File: config.mk
export PLATFORM = ihp-sg13g2
export DESIGN_NAME = hilo_muldiv_unit
export DESIGN_NICKNAME = d
export VERILOG_FILES = /design/src/rtl/hilo_muldiv_unit_pkg.sv /design/src/rtl/muldiv_iter_core.sv /design/src/rtl/hilo_muldiv_unit.sv
export SDC_FILE = /design/constraint.sdc
export NUM_CORES = 1
export LEC_CHECK = 0
export ABC_AREA = 1
export BUFFER_PORTS_ARGS = -buffer_cell sg13g2_buf_2
export CORE_ASPECT_RATIO = 0.8
export CORE_UTILIZATION = 35
export CTS_CLUSTER_SIZE = 5
export DETAILED_ROUTE_END_ITERATION = 10
export PLACE_DENSITY = 0.51
export SYNTH_ARGS = -nofsm -noshare
export SYNTH_HDL_FRONTEND = slang
export SYNTH_SLANG_ARGS = --single-unit
export TNS_END_PERCENT = 30
File: constraint.sdc
create_clock -name clock -period 4.4 [get_ports clock]
set_clock_uncertainty 0.15 [all_clocks]
set_input_delay 0.44 -clock clock [delete_from_list [all_inputs] [get_ports clock]]
set_output_delay 0.44 -clock clock [all_outputs]
set_load 0.02 [all_outputs]
File: src/rtl/hilo_muldiv_unit_pkg.sv
// Shared definitions for the HI/LO multiply/divide engine:
// operation encodings, controller states and the default operand width.
package hilo_muldiv_unit_pkg;

    localparam int unsigned XLEN = 32;

    // Matches Function_opcode[1:0] of mult/multu/div/divu (0x18..0x1B)
    typedef enum logic [1:0] {
        OP_MULT  = 2'b00,
        OP_MULTU = 2'b01,
        OP_DIV   = 2'b10,
        OP_DIVU  = 2'b11
    } op_e;

    typedef enum logic [1:0] {
        IDLE = 2'b00,
        CALC = 2'b01,
        FIX  = 2'b10
    } state_e;

endpackage

File: src/rtl/muldiv_iter_core.sv
// Iterative unsigned datapath: one add-shift multiply step or one
// restoring subtract-shift divide step per enabled cycle. Works purely
// on magnitudes; sign handling lives in the controller.
module muldiv_iter_core #(
    parameter int unsigned W = 32
) (
    input  logic           clock,
    input  logic           load,
    input  logic           step,
    input  logic           is_div,
    input  logic [W-1:0]   op_a,
    input  logic [W-1:0]   op_b,
    output logic [2*W-1:0] product,
    output logic [W-1:0]   quotient,
    output logic [W-1:0]   remainder
);

    logic [2*W-1:0] acc;
    logic [W-1:0]   mcand;
    logic [W-1:0]   divisor;
    logic [W-1:0]   rem;
    logic [W-1:0]   quot;
    logic           div_mode;

    logic [W:0]     add_sum;
    logic [2*W-1:0] acc_next;
    logic [W:0]     rem_shift;
    logic [W-1:0]   rem_next;
    logic [W-1:0]   quot_next;

    // Next-step values for both algorithms
    always_comb begin
        add_sum   = {1'b0, acc[2*W-1:W]} + {1'b0, mcand};
        acc_next  = {1'b0, acc[2*W-1:1]};
        if (acc[0]) begin
            acc_next = {add_sum, acc[W-1:1]};
        end
        rem_shift = {rem, quot[W-1]};
        rem_next  = rem_shift[W-1:0];
        quot_next = {quot[W-2:0], 1'b0};
        if (rem_shift >= {1'b0, divisor}) begin
            // Remainder after subtraction is below the divisor, so W bits suffice
            rem_next  = rem_shift[W-1:0] - divisor;
            quot_next = {quot[W-2:0], 1'b1};
        end
    end

    // Operand load on launch, otherwise one iteration per step cycle
    always_ff @(posedge clock) begin
        if (load) begin
            acc      <= {{W{1'b0}}, op_b};
            mcand    <= op_a;
            divisor  <= op_b;
            rem      <= '0;
            quot     <= op_a;
            div_mode <= is_div;
        end else if (step) begin
            if (div_mode) begin
                rem  <= rem_next;
                quot <= quot_next;
            end else begin
                acc <= acc_next;
            end
        end
    end

    assign product   = acc;
    assign quotient  = quot;
    assign remainder = rem;

endmodule

File: src/rtl/hilo_muldiv_unit.sv
// Multi-cycle multiply/divide unit owning the architectural HI/LO
// registers. Controller FSM (IDLE -> CALC x XLEN -> FIX), sign handling,
// divide-by-zero policy and the mthi/mtlo/mfhi/mflo moves live here.
module hilo_muldiv_unit
    import hilo_muldiv_unit_pkg::*;
#(
    parameter int unsigned     XLEN    = hilo_muldiv_unit_pkg::XLEN,
    parameter logic [XLEN-1:0] DIV0_LO = {XLEN{1'b1}}
) (
    input  logic            clock,
    input  logic            reset,
    input  logic            Start,
    input  logic [1:0]      Op,
    input  logic [XLEN-1:0] Read_data_1,
    input  logic [XLEN-1:0] Read_data_2,
    input  logic            Mthi,
    input  logic            Mtlo,
    input  logic            Mfhi,
    input  logic            Mflo,
    output logic            Busy,
    output logic            Done,
    output logic [XLEN-1:0] HI_result,
    output logic [XLEN-1:0] LO_result,
    output logic [XLEN-1:0] Hilo_rdata
);

    localparam int unsigned CNT_W = $clog2(XLEN);

    state_e            state;
    logic [CNT_W-1:0]  count;
    logic              div_op;
    logic              neg_main;
    logic              neg_rem;
    logic              div_zero;
    logic [XLEN-1:0]   dividend_raw;
    logic [XLEN-1:0]   hi;
    logic [XLEN-1:0]   lo;
    logic              done;

    op_e               op_in;
    logic              signed_op;
    logic              start_ok;
    logic [XLEN-1:0]   mag_a;
    logic [XLEN-1:0]   mag_b;

    logic [2*XLEN-1:0] prod_mag;
    logic [XLEN-1:0]   quot_mag;
    logic [XLEN-1:0]   rem_mag;
    logic [2*XLEN-1:0] prod_fix;
    logic [XLEN-1:0]   quot_fix;
    logic [XLEN-1:0]   rem_fix;

    // Two's-complement magnitude; the most negative value maps to 2^(XLEN-1) unsigned
    function automatic logic [XLEN-1:0] magnitude(input logic [XLEN-1:0] v, input logic is_signed);
        return (is_signed && v[XLEN-1]) ? (~v + 1'b1) : v;
    endfunction

    assign op_in     = op_e'(Op);
    assign signed_op = (op_in == OP_MULT) || (op_in == OP_DIV);
    assign start_ok  = (state == IDLE) && Start;
    assign mag_a     = magnitude(Read_data_1, signed_op);
    assign mag_b     = magnitude(Read_data_2, signed_op);

    muldiv_iter_core #(
        .W(XLEN)
    ) u_core (
        .clock     (clock),
        .load      (start_ok),
        .step      (state == CALC),
        .is_div    (op_in == OP_DIV || op_in == OP_DIVU),
        .op_a      (mag_a),
        .op_b      (mag_b),
        .product   (prod_mag),
        .quotient  (quot_mag),
        .remainder (rem_mag)
    );

    // Re-apply result signs to the unsigned magnitudes
    always_comb begin
        prod_fix = neg_main ? (~prod_mag + 1'b1) : prod_mag;
        quot_fix = neg_main ? (~quot_mag + 1'b1) : quot_mag;
        rem_fix  = neg_rem  ? (~rem_mag + 1'b1)  : rem_mag;
    end

    // Controller FSM with HI/LO ownership and registered Done pulse
    always_ff @(posedge clock) begin
        if (reset) begin
            state        <= IDLE;
            count        <= '0;
            div_op       <= 1'b0;
            neg_main     <= 1'b0;
            neg_rem      <= 1'b0;
            div_zero     <= 1'b0;
            dividend_raw <= '0;
            hi           <= '0;
            lo           <= '0;
            done         <= 1'b0;
        end else begin
            done <= 1'b0;
            case (state)
                IDLE: begin
                    if (Start) begin
                        // Start has priority over register moves in the same cycle
                        div_op       <= (op_in == OP_DIV) || (op_in == OP_DIVU);
                        neg_main     <= signed_op && (Read_data_1[XLEN-1] ^ Read_data_2[XLEN-1]);
                        neg_rem      <= signed_op && Read_data_1[XLEN-1];
                        div_zero     <= (Read_data_2 == '0);
                        dividend_raw <= Read_data_1;
                        count        <= '0;
                        state        <= CALC;
                    end else begin
                        if (Mthi) begin
                            hi <= Read_data_1;
                        end
                        if (Mtlo) begin
                            lo <= Read_data_1;
                        end
                    end
                end
                CALC: begin
                    if (count == CNT_W'(XLEN - 1)) begin
                        count <= '0;
                        state <= FIX;
                    end else begin
                        count <= count + 1'b1;
                    end
                end
                FIX: begin
                    state <= IDLE;
                    done  <= 1'b1;
                    if (div_op) begin
                        if (div_zero) begin
                            hi <= dividend_raw;
                            lo <= DIV0_LO;
                        end else begin
                            hi <= rem_fix;
                            lo <= quot_fix;
                        end
                    end else begin
                        hi <= prod_fix[2*XLEN-1:XLEN];
                        lo <= prod_fix[XLEN-1:0];
                    end
                end
                default: begin
                    state <= IDLE;
                end
            endcase
        end
    end

    assign Busy       = (state != IDLE);
    assign Done       = done;
    assign HI_result  = hi;
    assign LO_result  = lo;
    assign Hilo_rdata = Mfhi ? hi : (Mflo ? lo : '0);

endmodule
# --- Word level (Yosys, flattened, before mapping) ---
# Index checks and enable logic that the tools add are counted.
totals:
  out_inout_bits: 98
  mem_count: 0
  wordCells: 100
  latch_bits: 0
  reg_bits: 301
  mem_bits_rw: 0
  rom_bits: 0
  input_bits: 73
op_classes:
  mul: 0
  eq_ne: 11
  n_mux: 33
  add_sub_neg: 8
  bitwise: 7
  n_lt_le_gt_ge: 1
  div: 0
  n_shift: 0
  n_reduce_logical: 23
ops:
  columns: ["operator", "count"]
  rows:
  - ["2-to-1 mux 32 bit", 21]
  - ["adder 32 x 1 -> 32 bit (second input constant)", 4]
  - ["2-to-1 mux 64 bit", 2]
  - ["NOT 32 bit", 4]
  - ["case mux 32 bit (2 select lines)", 2]
  - ["adder 64 x 1 -> 64 bit (second input constant)", 1]
  - ["NOT 64 bit", 1]
  - ["adder 32 x 32 -> 33 bit", 1]
  - ["greater-or-equal comparator 33 x 32 -> 1 bit", 1]
  - ["zero test 32 bit", 1]
  - ["subtractor 32 bit", 1]
  - ["AND reduction 2 bit", 7]
  - ["!= test 2 bit (second input constant)", 6]
  - ["2-to-1 mux 5 bit", 2]
  - ["case mux 5 bit (2 select lines)", 1]
  - ["nonzero test 2 bit", 5]
  - ["equality test 2 bit (second input constant)", 3]
  - ["AND reduction 3 bit", 2]
  - ["adder 5 x 1 -> 5 bit (second input constant)", 1]
  - ["equality test 5 bit (second input constant)", 1]
  - ["logical AND 1 bit", 4]
  - ["zero test 2 bit", 2]
  - ["2-to-1 mux 2 bit", 2]
  - ["case mux 2 bit (2 select lines)", 1]
  - ["other kinds (5)", 7]

# --- Longest topological paths before layout ---
# Gate-level depths: netlist of run 1.
logic_depth:
  ltp_word: 6
  ltp_mapped: 49
  mapped_depth_nobuf: 47

# --- By module ---
# From an unflattened synthesis of run 1, not the netlist that was laid out.
hier_totals:
  cells_unflattened: 3107
  hier_area_um2: 39233.4
modules_own_cells:
  columns: ["module", "cells_per_inst", "area_per_inst_um2", "instances", "seq_area_each_um2"]
  rows:
  - ["muldiv_iter_core", 1541, 20804.6, 1, 9454.8]
  - ["hilo_muldiv_unit", 1566, 18428.8, 1, 5290.8]

# --- Worst setup path after synthesis of run 1 ---
# OpenSTA, ideal clock, no wires.
synth_path:
  path_kind: "input to register"
  startpoint: "in Read_data_1[0]"
  endpoint: "reg u_core.quot[31], in the netlist u_core.quotient[31]"
  required_time_ps: 4122
  n_path_buf: 2
  slack_ps: 794
  t_arrival_ps: 3328
  stages: 49
  setup_time_ps: 128
  path_cell_list: "buf_4 nor2_1 nand2_1 nor2_1 inv_1 nor2_1 inv_1 nor2_1 inv_1 nor2_1 inv_1 nor2_1 inv_1 nor2_1 inv_1 nor2_1 inv_1 nor2_1 (+13 left out) nor2_1 inv_1 nor2_1 inv_1 nor2_1 nand3_1 buf_2 nor2_1 nand2_2 nor2_1 nand2_2 nor2_1 nand2_2 nor2_1 nand2_1 o21ai_1 nand2b_1 a22oi_1"
synth_via:
  elab_chain_cells: 4
synth_lines:
  columns: ["item", "line_no", "rtl"]
  rows:
  - ["from (decl)", "hilo_muldiv_unit.sv:14", "input logic [XLEN-1:0] Read_data_1,"]
  - ["NOT 32 bit", "hilo_muldiv_unit.sv:55", "return (is_signed && v[XLEN-1]) ? (~v + 1'b1) : v;"]
  - ["adder 32 x 1 -> 32 bit", "hilo_muldiv_unit.sv:55", null]
  - ["2-to-1 mux 32 bit", "hilo_muldiv_unit.sv:55", null]
  - ["2-to-1 mux 32 bit", "muldiv_iter_core.sv:50", "if (load) begin"]
  - ["to (signal assigned)", "muldiv_iter_core.sv:55", "quot <= op_a;"]
  - ["to (signal assigned)", "muldiv_iter_core.sv:60", "quot <= quot_next;"]
  - ["to (decl)", "muldiv_iter_core.sv:22", "logic [W-1:0] quot;"]
# No other way between the ends.
# A chain may end at the register's enable or synchronous reset.

# --- Final worst setup path of run 1 ---
layout_path:
  startpoint: "reg u_core.acc[1], in the netlist u_core.product[1]"
  endpoint: "reg hi[29], in the netlist HI_result[29]"
layout_via:
  elab_chain_cells: 5
layout_lines:
  columns: ["item", "line_no", "rtl"]
  rows:
  - ["from (decl)", "muldiv_iter_core.sv:18", "logic [2*W-1:0] acc;"]
  - ["from (signal assigned)", "muldiv_iter_core.sv:51", "acc <= {{W{1'b0}}, op_b};"]
  - ["from (signal assigned)", "muldiv_iter_core.sv:62", "acc <= acc_next;"]
  - ["NOT 64 bit", "hilo_muldiv_unit.sv:80", "prod_fix = neg_main ? (~prod_mag + 1'b1) : prod_mag;"]
  - ["adder 64 x 1 -> 64 bit", "hilo_muldiv_unit.sv:80", null]
  - ["2-to-1 mux 64 bit", "hilo_muldiv_unit.sv:80", null]
  - ["2-to-1 mux 32 bit", "hilo_muldiv_unit.sv:131", "if (div_op) begin"]
  - ["case mux 32 bit (2 select lines)", "hilo_muldiv_unit.sv:100", "case (state)"]
  - ["to (signal assigned)", "hilo_muldiv_unit.sv:133", "hi <= dividend_raw;"]
  - ["to (signal assigned)", "hilo_muldiv_unit.sv:136", "hi <= rem_fix;"]
  - ["to (signal assigned)", "hilo_muldiv_unit.sv:140", "hi <= prod_fix[2*XLEN-1:XLEN];"]
  - ["to (decl)", "hilo_muldiv_unit.sv:36", "logic [XLEN-1:0] hi;"]
# No other way between the ends.

==> flow_summary.json, run 1 <==
{
  "status": "finished with violations",
  "violations": "max-fanout violations",
  "drt_iter0_markers": 1167,
  "hold_path.class": "reg2reg",
  "drive_gt1_frac": 0.08898,
  "cts_hold_buf": 0,
  "drc": 0,
  "ys.flop_type": "dfrbpq_1",
  "finalMaxSlewViolations": 0,
  "grt-ovfl-total": 0,
  "die_area_mm2": 0.1352,
  "start_util": 0.3534,
  "routed_wl_mm": 110.3,
  "syn_inst": 3163,
  "syn_to_final_growth_pct": 19.41,
  "die_width_um": 406.8,
  "p_int_w": 0.008026,
  "cts_tree": "built",
  "antenna_found_initial": 0,
  "p_leak_nw": 4139,
  "synth_most_common_cell": "nand2_1",
  "yosys-top-cells-count": "467 x nand2_1, 427 x o21ai_1, 406 x inv_1, 380 x a21oi_1, 301 x dfrbpq_1",
  "grt_start_max_net_pins": 17,
  "drt-pass1-iter-count": 5,
  "cts.sink_count": 301,
  "vias": 22487,
  "ys_seq_area_frac": 0.3810,
  "wl_per_cell_um": 29.65,
  "cts_max_level": 4,
  "layout.nets": 3790,
  "nWellTaps": 0,
  "cts.clk_slew.worst_paths_ps": 20,
  "maxCapViolations": 0,
  "drv_fanout": 1,
  "ctsRootBufferMaster": "buf_16",
  "vdd_ir_drop_max_mv": 12.99,
  "place_congestion": 0.5146,
  "slew_headroom": 0.6599,
  "cts.path.max_buffers": 3,
  "min_period_ps": 4136,
  "synthesis.area_mm2": 0.03871,
  "die_y_um": 332.5,
  "syn_avg_cell_area_um2": 12.24,
  "synth_area_leaders": "dfrbpq_1 38%, o21ai_1 10%, a21oi_1 8.9%, nand2_1 8.8%, nand3_1 6.6%",
  "startpoint_type": "flop",
  "yosys_warnings": 1,
  "hold_violations": 0,
  "cpPeakStageDelay_ps": 190,
  "viasPerCell": 6.045,
  "p_comb_frac": 0.242,
  "fp-row-count": 78,
  "fin_crit_sh": 0.9400,
  "insertion_delay_ps": 320,
  "rsz0062_at_grt": "yes",
  "antenna_left": 0,
  "required_ps": 4450,
  "setup_viol": 0,
  "yosysTopAreaCellShare": 0.3810,
  "cp_slowest_cell": "dfrbpq_1",
  "tightest_slew_ps": 852.8,
  "numPortBuffers": 170,
  "core_mm2": 0.1095,
  "total_power_w": 0.01131,
  "worstPathArrival_ps": 4180,
  "max_freq_ghz": 0.2418,
  "critPathMaxFanout": 5,
  "yosysTopAreaCell": "dfrbpq_1",
  "dp_hpwl_mm": 89.91,
  "seq_power_share": 0.421,
  "p_switching_w": 0.003278,
  "clockPowerShare": 0.337,
  "worstSetupPathType": "reg2reg",
  "fin_util": 0.4220,
  "grt_use_total": 0.1034,
  "ys_seq_elements": 301,
  "p_per_area_mw_per_mm2": 244.6,
  "switching_share": 0.2899,
  "synth.distinct_cells": 33,
  "cts_buffers": 78,
  "crit_top_cell": "nor2_2",
  "endpoint_kind": "flop",
  "num-fill-cells": 7115,
  "grt_pass1_vias": 21923,
  "insertedDiodeCount": 0,
  "grt_first_pass_wirelength_mm": 161.7,
  "ios": 171
}
## layout make-up
cell class | count | area (µm²) | area share
sequential | 301 | 14750 | 0.3190
clock buffer | 82 | 3698 | 0.08000
clock inverter | 1 | 5.443 | 0.0001178
tie | 301 | 2185 | 0.04726
inverter | 410 | 2239 | 0.04844
multi-input combinational | 2168 | 19670 | 0.4255
timing repair buffer | 457 | 3681 | 0.07965
## sequential cells by signal, summed over array words and instances (netlist names), 2 cells and up
signal and cells:
state 2, HI_result 32, count 5, u_core.remainder 32, u_core.mcand 32, u_core.quotient 32, LO_result 32, u_core.product 64
u_core.divisor 32, dividend_raw 32
## repair_timing
item | 4_1_cts | 5_1_grt
setup endpoints to repair | 3 | 42
pin swaps | 0 | 28
setup buffers | 1 | 34
gates resized for setup | 0 | 18
## power by group through the flow
stage / Combinational (W) / Sequential (W) / Clock (W)
2_1_floorplan: 0.00202 / 0.00459 / 0
4_1_cts: 0.00268 / 0.00476 / 0.00383
3_3_place_gp: 0.00264 / 0.00478 / 0
3_5_place_dp: 0.00267 / 0.00479 / 0
6_report: 0.00274 / 0.00477 / 0.00381
5_1_grt: 0.00307 / 0.00482 / 0.00396
## worst max-delay path, delay by kind of cell (launching register included)
kind	cells	cell delay, ps
flip-flops	1	190
AND/OR/NAND/NOR	35	3160
buffers and inverters	6	470
AO/OA/AOI/OAI	1	60
## layout by cell type (no fill, tap or decap), types with 5 or more instances in the layout
master | Yosys | layout
buf_4 | 6 | 7
a221oi_1 | 32 | 32
nor3_1 | 24 | 21
nand3b_1 | 47 | 47
nor3_2 | 2 | 5
xor2_1 | 11 | 11
a21o_1 | 21 | 21
and2_1 | 6 | 6
nand3_1 | 280 | 280
o21ai_1 | 427 | 427
buf_2 | 7 | 173
nor2b_1 | 27 | 27
nand2b_1 | 60 | 60
a21oi_1 | 380 | 380
nand2_1 | 467 | 463
a22oi_1 | 88 | 88
nor2_2 | 18 | 26
nand2_2 | 22 | 26
buf_16 | 0 | 81
buf_1 | 269 | 277
dfrbpq_1 | 301 | 301
nor4_1 | 8 | 7
xnor2_1 | 54 | 54
tiehi | 1 | 301
inv_1 | 406 | 407
nor2_1 | 182 | 174
## layer usage
metal	global-route usage	wire, µm	part of all wire	vias up
Metal1	-	-	-	11501
Metal2	0.2534	57470	0.52	10405
Metal3	0.1652	48200	0.44	574
Metal4	0.002953	4597	0.042	7
Metal5	0	12	0.00011	-
## cell families (layout without fill, tap and decap cells)
| kind of cell | after synthesis | in the layout | synth area share |
|---|---|---|---|
| and+or+nand+nor | 1152 | 1152 | 0.2478 |
| AOI/OAI and AO/OA | 951 | 951 | 0.2338 |
| buffers and inverters | 693 | 950 | 0.1128 |
| xor gates and xnor gates | 65 | 65 | 0.02438 |
| DFF | 301 | 301 | 0.3810 |
| other | 1 | 301 | 0.0001875 |
## worst paths after layout
kind | endpoint | slack [ps] | depth (start not counted) | start
hold reg to reg | dividend_raw[9]$_SDFFE_PP0P_ | 140 | 2 | dividend_raw[9]$_SDFFE_PP0P_
setup / recovery | HI_result[29]$_SDFFE_PP0P_ | 260 | 42 | u_core.product[1]$_DFFE_PP_
hold / removal | dividend_raw[9]$_SDFFE_PP0P_ | 140 | 2 | dividend_raw[9]$_SDFFE_PP0P_
setup reg to reg | HI_result[29]$_SDFFE_PP0P_ | 260 | 42 | u_core.product[1]$_DFFE_PP_
## stage by stage
step | hold slack, ps | std cells | setup WS (ps) | TNS (ps) | area (µm²)
6_report | 137.7 | 3720 | 264.2 | 0 | 46220
5_1_grt | 106.5 | 3720 | -71.80 | -371.4 | 46220
4_1_cts | 94.14 | 3686 | 46.89 | 0 | 45850
3_5_place_dp | 130.0 | 3602 | -17.79 | -17.79 | 42130
3_3_place_gp | 127.3 | 3602 | 79.36 | 0 | 42130
2_1_floorplan | 116.6 | 3463 | 794.0 | 0 | 40890
No activity file was read; power rests on OpenSTA's default activity.
==> run 2: changes to the inputs <==
ABC_AREA = not set   (was 1)
CORE_MARGIN = 17   (was not set)
==> run 2 against run 1 <==
Hold slack gained 3.5 ps. Count of clock-buffer cells in the layout is the same. Die area grew 1.7%. Clock power is essentially flat. The flow still finishes with violations (max-fanout violations). Largest power group unchanged. Combinational power shrank 34%. Worst setup slack gained 130 ps. Routed wire length grew 1.5%. Flip-flop and latch count is the same. Via count shrank 5.4%. Fmax grew 3.2%.
==> flow_summary.json, run 2 <==
{
  "slew_headroom": 0.7088,
  "grt_start_max_net_pins": 17,
  "largest_register_ffs": 64,
  "antenna_left": 0,
  "maxCapViolations": 0,
  "grt-ovfl-total": 0,
  "ys_seq_area_frac": 0.3718,
  "cts_max_level": 4,
  "cpPeakStageDelay_ps": 360,
  "wl_metal3_mm": 58.17,
  "synth.distinct_cells": 34,
  "numPortBuffers": 170,
  "drt-metal2-wl_mm": 50.14,
  "insertedDiodeCount": 0,
  "fin_setup_tns_ps": 0,
  "max_freq_ghz": 0.2496,
  "hold_path.class": "reg2reg",
  "grt_use_total": 0.1046,
  "switching_share": 0.2540,
  "hold_violations": 0,
  "synth_comb_area_leader": "simple AND/OR/NAND/NOR gates",
  "insertion_delay_ps": 330,
  "start_util": 0.3534,
  "violations": "max-fanout violations",
  "syn_avg_cell_area_um2": 13.08,
  "p_switching_w": 0.002557,
  "vias": 21264,
  "yosysTopAreaCell": "dfrbpq_1",
  "core_mm2": 0.1122,
  "hold_depth": 2,
  "cts.path.max_buffers": 3,
  "synthesis.area_mm2": 0.03966,
  "dr.max_layer_used": "Metal5",
  "layout.nets": 3517,
  "hp-start": "u_core.product[56]$_SDFFE_PP0P_",
  "ys.flop_type": "dfrbpq_1",
  "routed_wl_mm": 111.9,
  "grt_pass1_vias": 21328,
  "worst_hold_slack_ps": 141.2,
  "fin_crit_sh": 0.9106,
  "final_cells": 3447,
  "pre_cts_ws_ps": 69.62,
  "ctsRootBufferMaster": "buf_16",
  "synth_most_common_cell": "buf_1",
  "critPathMaxFanout": 8,
  "p_per_area_mw_per_mm2": 218.6,
  "p_int_w": 0.007504,
  "die_area_mm2": 0.1375,
  "yosys_warnings": 1,
  "startpoint_type": "flop",
  "seq_power_share": 0.444,
  "place_inst": 3355,
  "r2r_start": "u_core.product[32]$_SDFFE_PP0P_",
  "drv_fanout": 1,
  "syn_to_final_growth_pct": 16.07,
  "antenna_found_initial": 0,
  "reg2reg_to": "u_core.product[63]$_SDFFE_PP0P_",
  "required_ps": 4460,
  "cp_slowest_cell": "a221oi_1",
  "synthSimpleGateAreaFrac": 0.2330,
  "vdd_ir_drop_max_mv": 13.66,
  "drive_gt1_frac": 0.07920,
  "p_comb_frac": 0.179,
  "viasPerCell": 6.169,
  "setup_viol": 0,
  "finalMaxSlewViolations": 0,
  "cts.sink_count": 301,
  "tightest_slew_ps": 730.2,
  "min_period_ps": 4007,
  "yosysTopAreaCellShare": 0.3718,
  "fp-row-count": 79,
  "drt-pass1-iter-count": 5,
  "rsz0062_at_grt": "no",
  "grt_first_pass_wirelength_mm": 162.1,
  "die_width_um": 410.4,
  "crit_top_cell": "o21ai_1",
  "die_y_um": 335.1,
  "final_cell_mix": "362 x o21ai_1, 358 x nand2_1, 325 x a21oi_1, 301 x dfrbpq_1, 301 x tiehi",
  "clockPowerShare": 0.378,
  "cts_buffers": 78,
  "r2r_slack_ps": 390,
  "ios": 171,
  "worstSetupPathType": "reg2reg",
  "min_to": "u_core.product[56]$_SDFFE_PP0P_",
  "synth_mux_area_frac": 0.004118,
  "cts_tree": "built",
  "status": "finished with violations",
  "num-fill-cells": 7179,
  "syn_inst": 3031,
  "worstPathCellList": "a22oi_1 -> o21ai_1 -> a21oi_1 -> a221oi_1 -> o21ai_1 -> or2_1 -> o21ai_1 -> and4_1 -> a21o_1 -> a22oi_1 -> nor3_1 -> a22oi_1 -> nand4_1 -> and3_1 -> and4_1 -> nor3_1 -> a221oi_1 -> o21ai_1 -> nor3_1 -> or3_1",
  "wl_per_cell_um": 32.46,
  "mostFrequentLayoutCell": "o21ai_1",
  "worstPathArrival_ps": 4060,
  "synth_xor_area_frac": 0.09919,
  "metal4_length_mm": 3.429,
  "endpoint_kind": "flop",
  "dp_hpwl_mm": 92.21,
  "p_leak_nw": 4344,
  "ys_seq_elements": 301,
  "place_congestion": 0.5468,
  "synth_area_leaders": "dfrbpq_1 37%, o21ai_1 8.3%, a21oi_1 7.4%, xnor2_1 7.0%, buf_1 6.9%",
  "yosys-top-cells-count": "379 x buf_1, 362 x o21ai_1, 358 x nand2_1, 325 x a21oi_1, 301 x dfrbpq_1",
  "drc": 0,
  "cts.clk_slew.worst_paths_ps": 20,
  "synth_compound_area_frac": 0.1970,
  "reg2reg_depth": 20,
  "postLayoutSetupSlackWorst_ps": 393.5,
  "drt_iter0_markers": 1265,
  "nWellTaps": 0
}
-- run 2: power groups by stage --
stage          Combinational, W  Sequential, W  Clock [W]
2_1_floorplan           0.00147        0.00425          0
3_3_place_gp            0.00175        0.00448          0
3_5_place_dp            0.00177        0.00449          0
4_1_cts                 0.00178        0.00447    0.00382
5_1_grt                 0.00199        0.00451    0.00396
6_report                0.00180        0.00447    0.00380
-- run 2: worst max path at each step --
stage,startpoint,end,slack (ps)
2_1_floorplan,Read_data_1[0],u_core.quotient[30]$_DFFE_PP_,930
3_3_place_gp,u_core.divisor[0]$_DFFE_PP_,u_core.remainder[25]$_SDFFE_PP0P_,210
3_5_place_dp,u_core.remainder[13]$_SDFFE_PP0P_,u_core.remainder[3]$_SDFFE_PP0P_,70
4_1_cts,u_core.remainder[13]$_SDFFE_PP0P_,u_core.remainder[3]$_SDFFE_PP0P_,70
5_1_grt,u_core.remainder[0]$_SDFFE_PP0P_,u_core.remainder[21]$_SDFFE_PP0P_,10
6_report,u_core.product[32]$_SDFFE_PP0P_,u_core.product[63]$_SDFFE_PP0P_,390
-- run 2: cell type report --
type | instances | area [µm²] | area share
clock buffers | 82 | 3698 | 0.08033
clock inverters | 1 | 5.443 | 0.0001182
inverters | 141 | 769.3 | 0.01671
multi-input cells | 2190 | 21160 | 0.4596
flip-flops and latches | 301 | 14750 | 0.3203
tie cells | 301 | 2185 | 0.04746
repair buffers | 431 | 3473 | 0.07544
-- run 2: worst max-delay path, delay by kind of cell, from the launching register on --
kind	cells	cell delay, ps
AOI/OAI and AO/OA	11	2120
and+or+nand+nor	9	1340
DFF	1	280
-- run 2: logic make-up (layout without fill, tap and decap cells) --
logic type      Yosys count  after routing
compound gates          812            812
xor+xnor                271            271
flops                   301            301
other cells               1            301
mux                       9              9
simple gates           1098           1098
buf+inv                 539            655
-- run 2: repair_timing --
| item | 4_1_cts | 5_1_grt |
|---|---|---|
| resized for setup | 0 | 1 |
| endpoints found under the setup margin | 0 | 31 |
| setup buffers | 0 | 9 |
| hold buffers | 0 | 0 |
-- run 2: per-stage QoR --
step / cell area, µm² / power (W) / utilization
after floorplan: 41840 / 0.005724 / -
after global placement: 42230 / 0.006232 / 0.3763
after detailed placement: 42230 / 0.006261 / 0.3763
after CTS: 45940 / 0.01007 / 0.4093
after global routing: 46030 / 0.01046 / 0.4102
final: 46030 / 0.01006 / 0.4102
-- run 2: per-layer routing --
metal / up-vias / GRT usage
Metal1: 10813 / -
Metal2: 9926 / 0.2190
Metal3: 519 / 0.1990
Metal4: 6 / 0.001090
Metal5: - / 0.0002979
==> run 3: changes to the inputs <==
PLACE_DENSITY = not set   (was 0.51)
==> run 3 against run 2 <==
The run still ends with max-fanout violations unresolved. Worst setup slack lost 42 ps. Largest power group unchanged. Fmax shrank 1.0%. Non-clock buffer count grew 8. Die area is the same.
==> flow_summary.json, run 3 (synthesized netlist as in run 2, its figures left out) <==
{
  "status": "finished with violations",
  "violations": "max-fanout violations",
  "cts_buffers": 78,
  "dp_hpwl_mm": 85.71,
  "grt-ovfl-total": 0,
  "core_mm2": 0.1122,
  "cts.clk_slew.worst_paths_ps": 20,
  "insertion_delay_ps": 320,
  "finalMaxSlewViolations": 0,
  "start_util": 0.3534,
  "p_per_area_mw_per_mm2": 217.7,
  "mostFrequentLayoutCell": "o21ai_1",
  "syn_to_final_growth_pct": 16.25,
  "cts.sink_count": 301,
  "drc": 0,
  "cts_hold_buf": 0,
  "startpoint_type": "flop",
  "grt_start_max_net_pins": 17,
  "fin_crit_sh": 0.9201,
  "antenna_left": 0,
  "crit_end": "HI_result[31]$_SDFFE_PP0P_",
  "hold_path.class": "reg2reg",
  "drt_iter0_markers": 1423,
  "insertedDiodeCount": 0,
  "reg2reg_depth": 21,
  "numPortBuffers": 170,
  "routed_wl_mm": 105.6,
  "ctsRootBufferMaster": "buf_16",
  "setup_viol": 0,
  "final_cell_mix": "362 x o21ai_1, 358 x nand2_1, 325 x a21oi_1, 301 x dfrbpq_1, 301 x tiehi",
  "regArea_mm2": 0.01475,
  "multi_input_area_mm2": 0.02116,
  "grt_first_pass_wirelength_mm": 154.3,
  "cpPeakStageDelay_ps": 290,
  "min_period_ps": 4048,
  "final_cells": 3455,
  "grt_use_total": 0.09775,
  "p_leak_nw": 4357,
  "viasPerCell": 6.126,
  "crit_start": "u_core.product[2]$_DFFE_PP_",
  "reg2reg_to": "HI_result[31]$_SDFFE_PP0P_",
  "maxCapViolations": 0,
  "critPathMaxFanout": 7,
  "die_y_um": 335.1,
  "largest_register_ffs": 64,
  "cts.path.max_buffers": 3,
  "num-fill-cells": 7095,
  "worst_hold_slack_ps": 126.9,
  "slew_headroom": 0.7421,
  "cts_tree": "built",
  "nWellTaps": 0,
  "hold_violations": 0,
  "r2r_slack_ps": 350,
  "worstSetupPathType": "reg2reg",
  "grt_pass1_vias": 20765,
  "drv_fanout": 1,
  "die_area_mm2": 0.1375,
  "ios": 171,
  "total_power_w": 0.01004,
  "wl_per_cell_um": 30.56,
  "vias": 21166,
  "r2r_start": "u_core.product[2]$_DFFE_PP_",
  "vdd_ir_drop_max_mv": 8.314,
  "die_width_um": 410.4,
  "rsz0062_at_grt": "yes",
  "worstPathArrival_ps": 4090,
  "drive_gt1_frac": 0.07902,
  "fp-row-count": 79,
  "antenna_found_initial": 0,
  "endpoint_kind": "flop",
  "worstPathCellList": "or4_1 -> nor4_2 -> nand4_1 -> nor4_2 -> nand4_1 -> nor4_2 -> nand4_1 -> nor4_2 -> nand4_1 -> buf_2 -> nand3b_1 -> nor3_2 -> nand2_2 -> nor3_2 -> nand3_1 -> nor3_1 -> nor2_1 -> xnor2_1 -> o21ai_1 -> nand2_1 -> a21oi_1",
  "cts_max_level": 4,
  "layout.nets": 3525,
  "cp_slowest_cell": "nand4_1",
  "max_freq_ghz": 0.2470,
  "postLayoutCellArea_mm2": 0.04610,
  "place_inst": 3363,
  "tightest_slew_ps": 646.5,
  "placed_area_mm2": 0.04232,
  "required_ps": 4440,
  "drt-pass1-iter-count": 5,
  "place_congestion": 0.5759
}
run 3: cell types whose count changed in the layout (fill, tap and decap cells not counted):
cell | before | now
buf_1 | 250 | 258
buf_8 | 1 | 3
buf_2 | 178 | 179
buf_4 | 3 | 0
run 3: worst min path at each step:
stage	startpoint	to	slack, ps	cells past startpoint
6_report	u_core.product[56]$_SDFFE_PP0P_	u_core.product[56]$_SDFFE_PP0P_	130	2
5_1_grt	Read_data_1[30]	dividend_raw[30]$_SDFFE_PP0P_	140	3
4_1_cts	u_core.product[56]$_SDFFE_PP0P_	u_core.product[56]$_SDFFE_PP0P_	130	2
3_5_place_dp	u_core.product[56]$_SDFFE_PP0P_	u_core.product[56]$_SDFFE_PP0P_	130	2
3_3_place_gp	u_core.product[56]$_SDFFE_PP0P_	u_core.product[56]$_SDFFE_PP0P_	120	2
2_1_floorplan	dividend_raw[15]$_SDFFE_PP0P_	dividend_raw[15]$_SDFFE_PP0P_	130	2
run 3: stage by stage:
stage          utilization  TNS, ps  setup slack [ps]
2_1_floorplan            -        0             925.2
3_3_place_gp        0.3771        0             242.3
3_5_place_dp        0.3771        0             121.3
4_1_cts             0.4101        0             73.67
5_1_grt             0.4108   -278.7            -151.1
6_report            0.4108        0             351.5
run 3: cell type report:
type | instances | area share
Clock buffer | 82 | 0.08020
Clock inverter | 1 | 0.0001181
Inverter | 141 | 0.01669
Multi-Input combinational cell | 2190 | 0.4589
Sequential cell | 301 | 0.3198
Tie cell | 301 | 0.04738
Timing Repair Buffer | 439 | 0.07686
run 3: timing repair:
item | CTS | global route
gates resized for setup | 0 | 2
setup buffers | 0 | 9
endpoints found under the setup margin | 0 | 35
run 3: critical path: cells and delay by family (launching register included):
kind,cells,cell delay (ps)
buffers and inverters,1,160
AND/OR/NAND/NOR,17,3050
flip-flops,1,210
AO/OA/AOI/OAI,2,230
XOR/XNOR,1,100
run 3: report_power, final:
group | switching [W] | internal (W) | total, W
registers | 0.000326 | 0.00414 | 0.00446
clock network | 0.00111 | 0.00268 | 0.00380
logic | 0.00109 | 0.000687 | 0.00177
total | 0.00252 | 0.00751 | 0.0100
run 3: routing by layer:
layer,wire length [µm],vias up,track usage
Metal2,49200,9837,0.2146
Metal4,3489,12,0.0003028
Metal3,52800,505,0.1785
Metal1,-,10812,-
Metal5,106,-,0.00009931
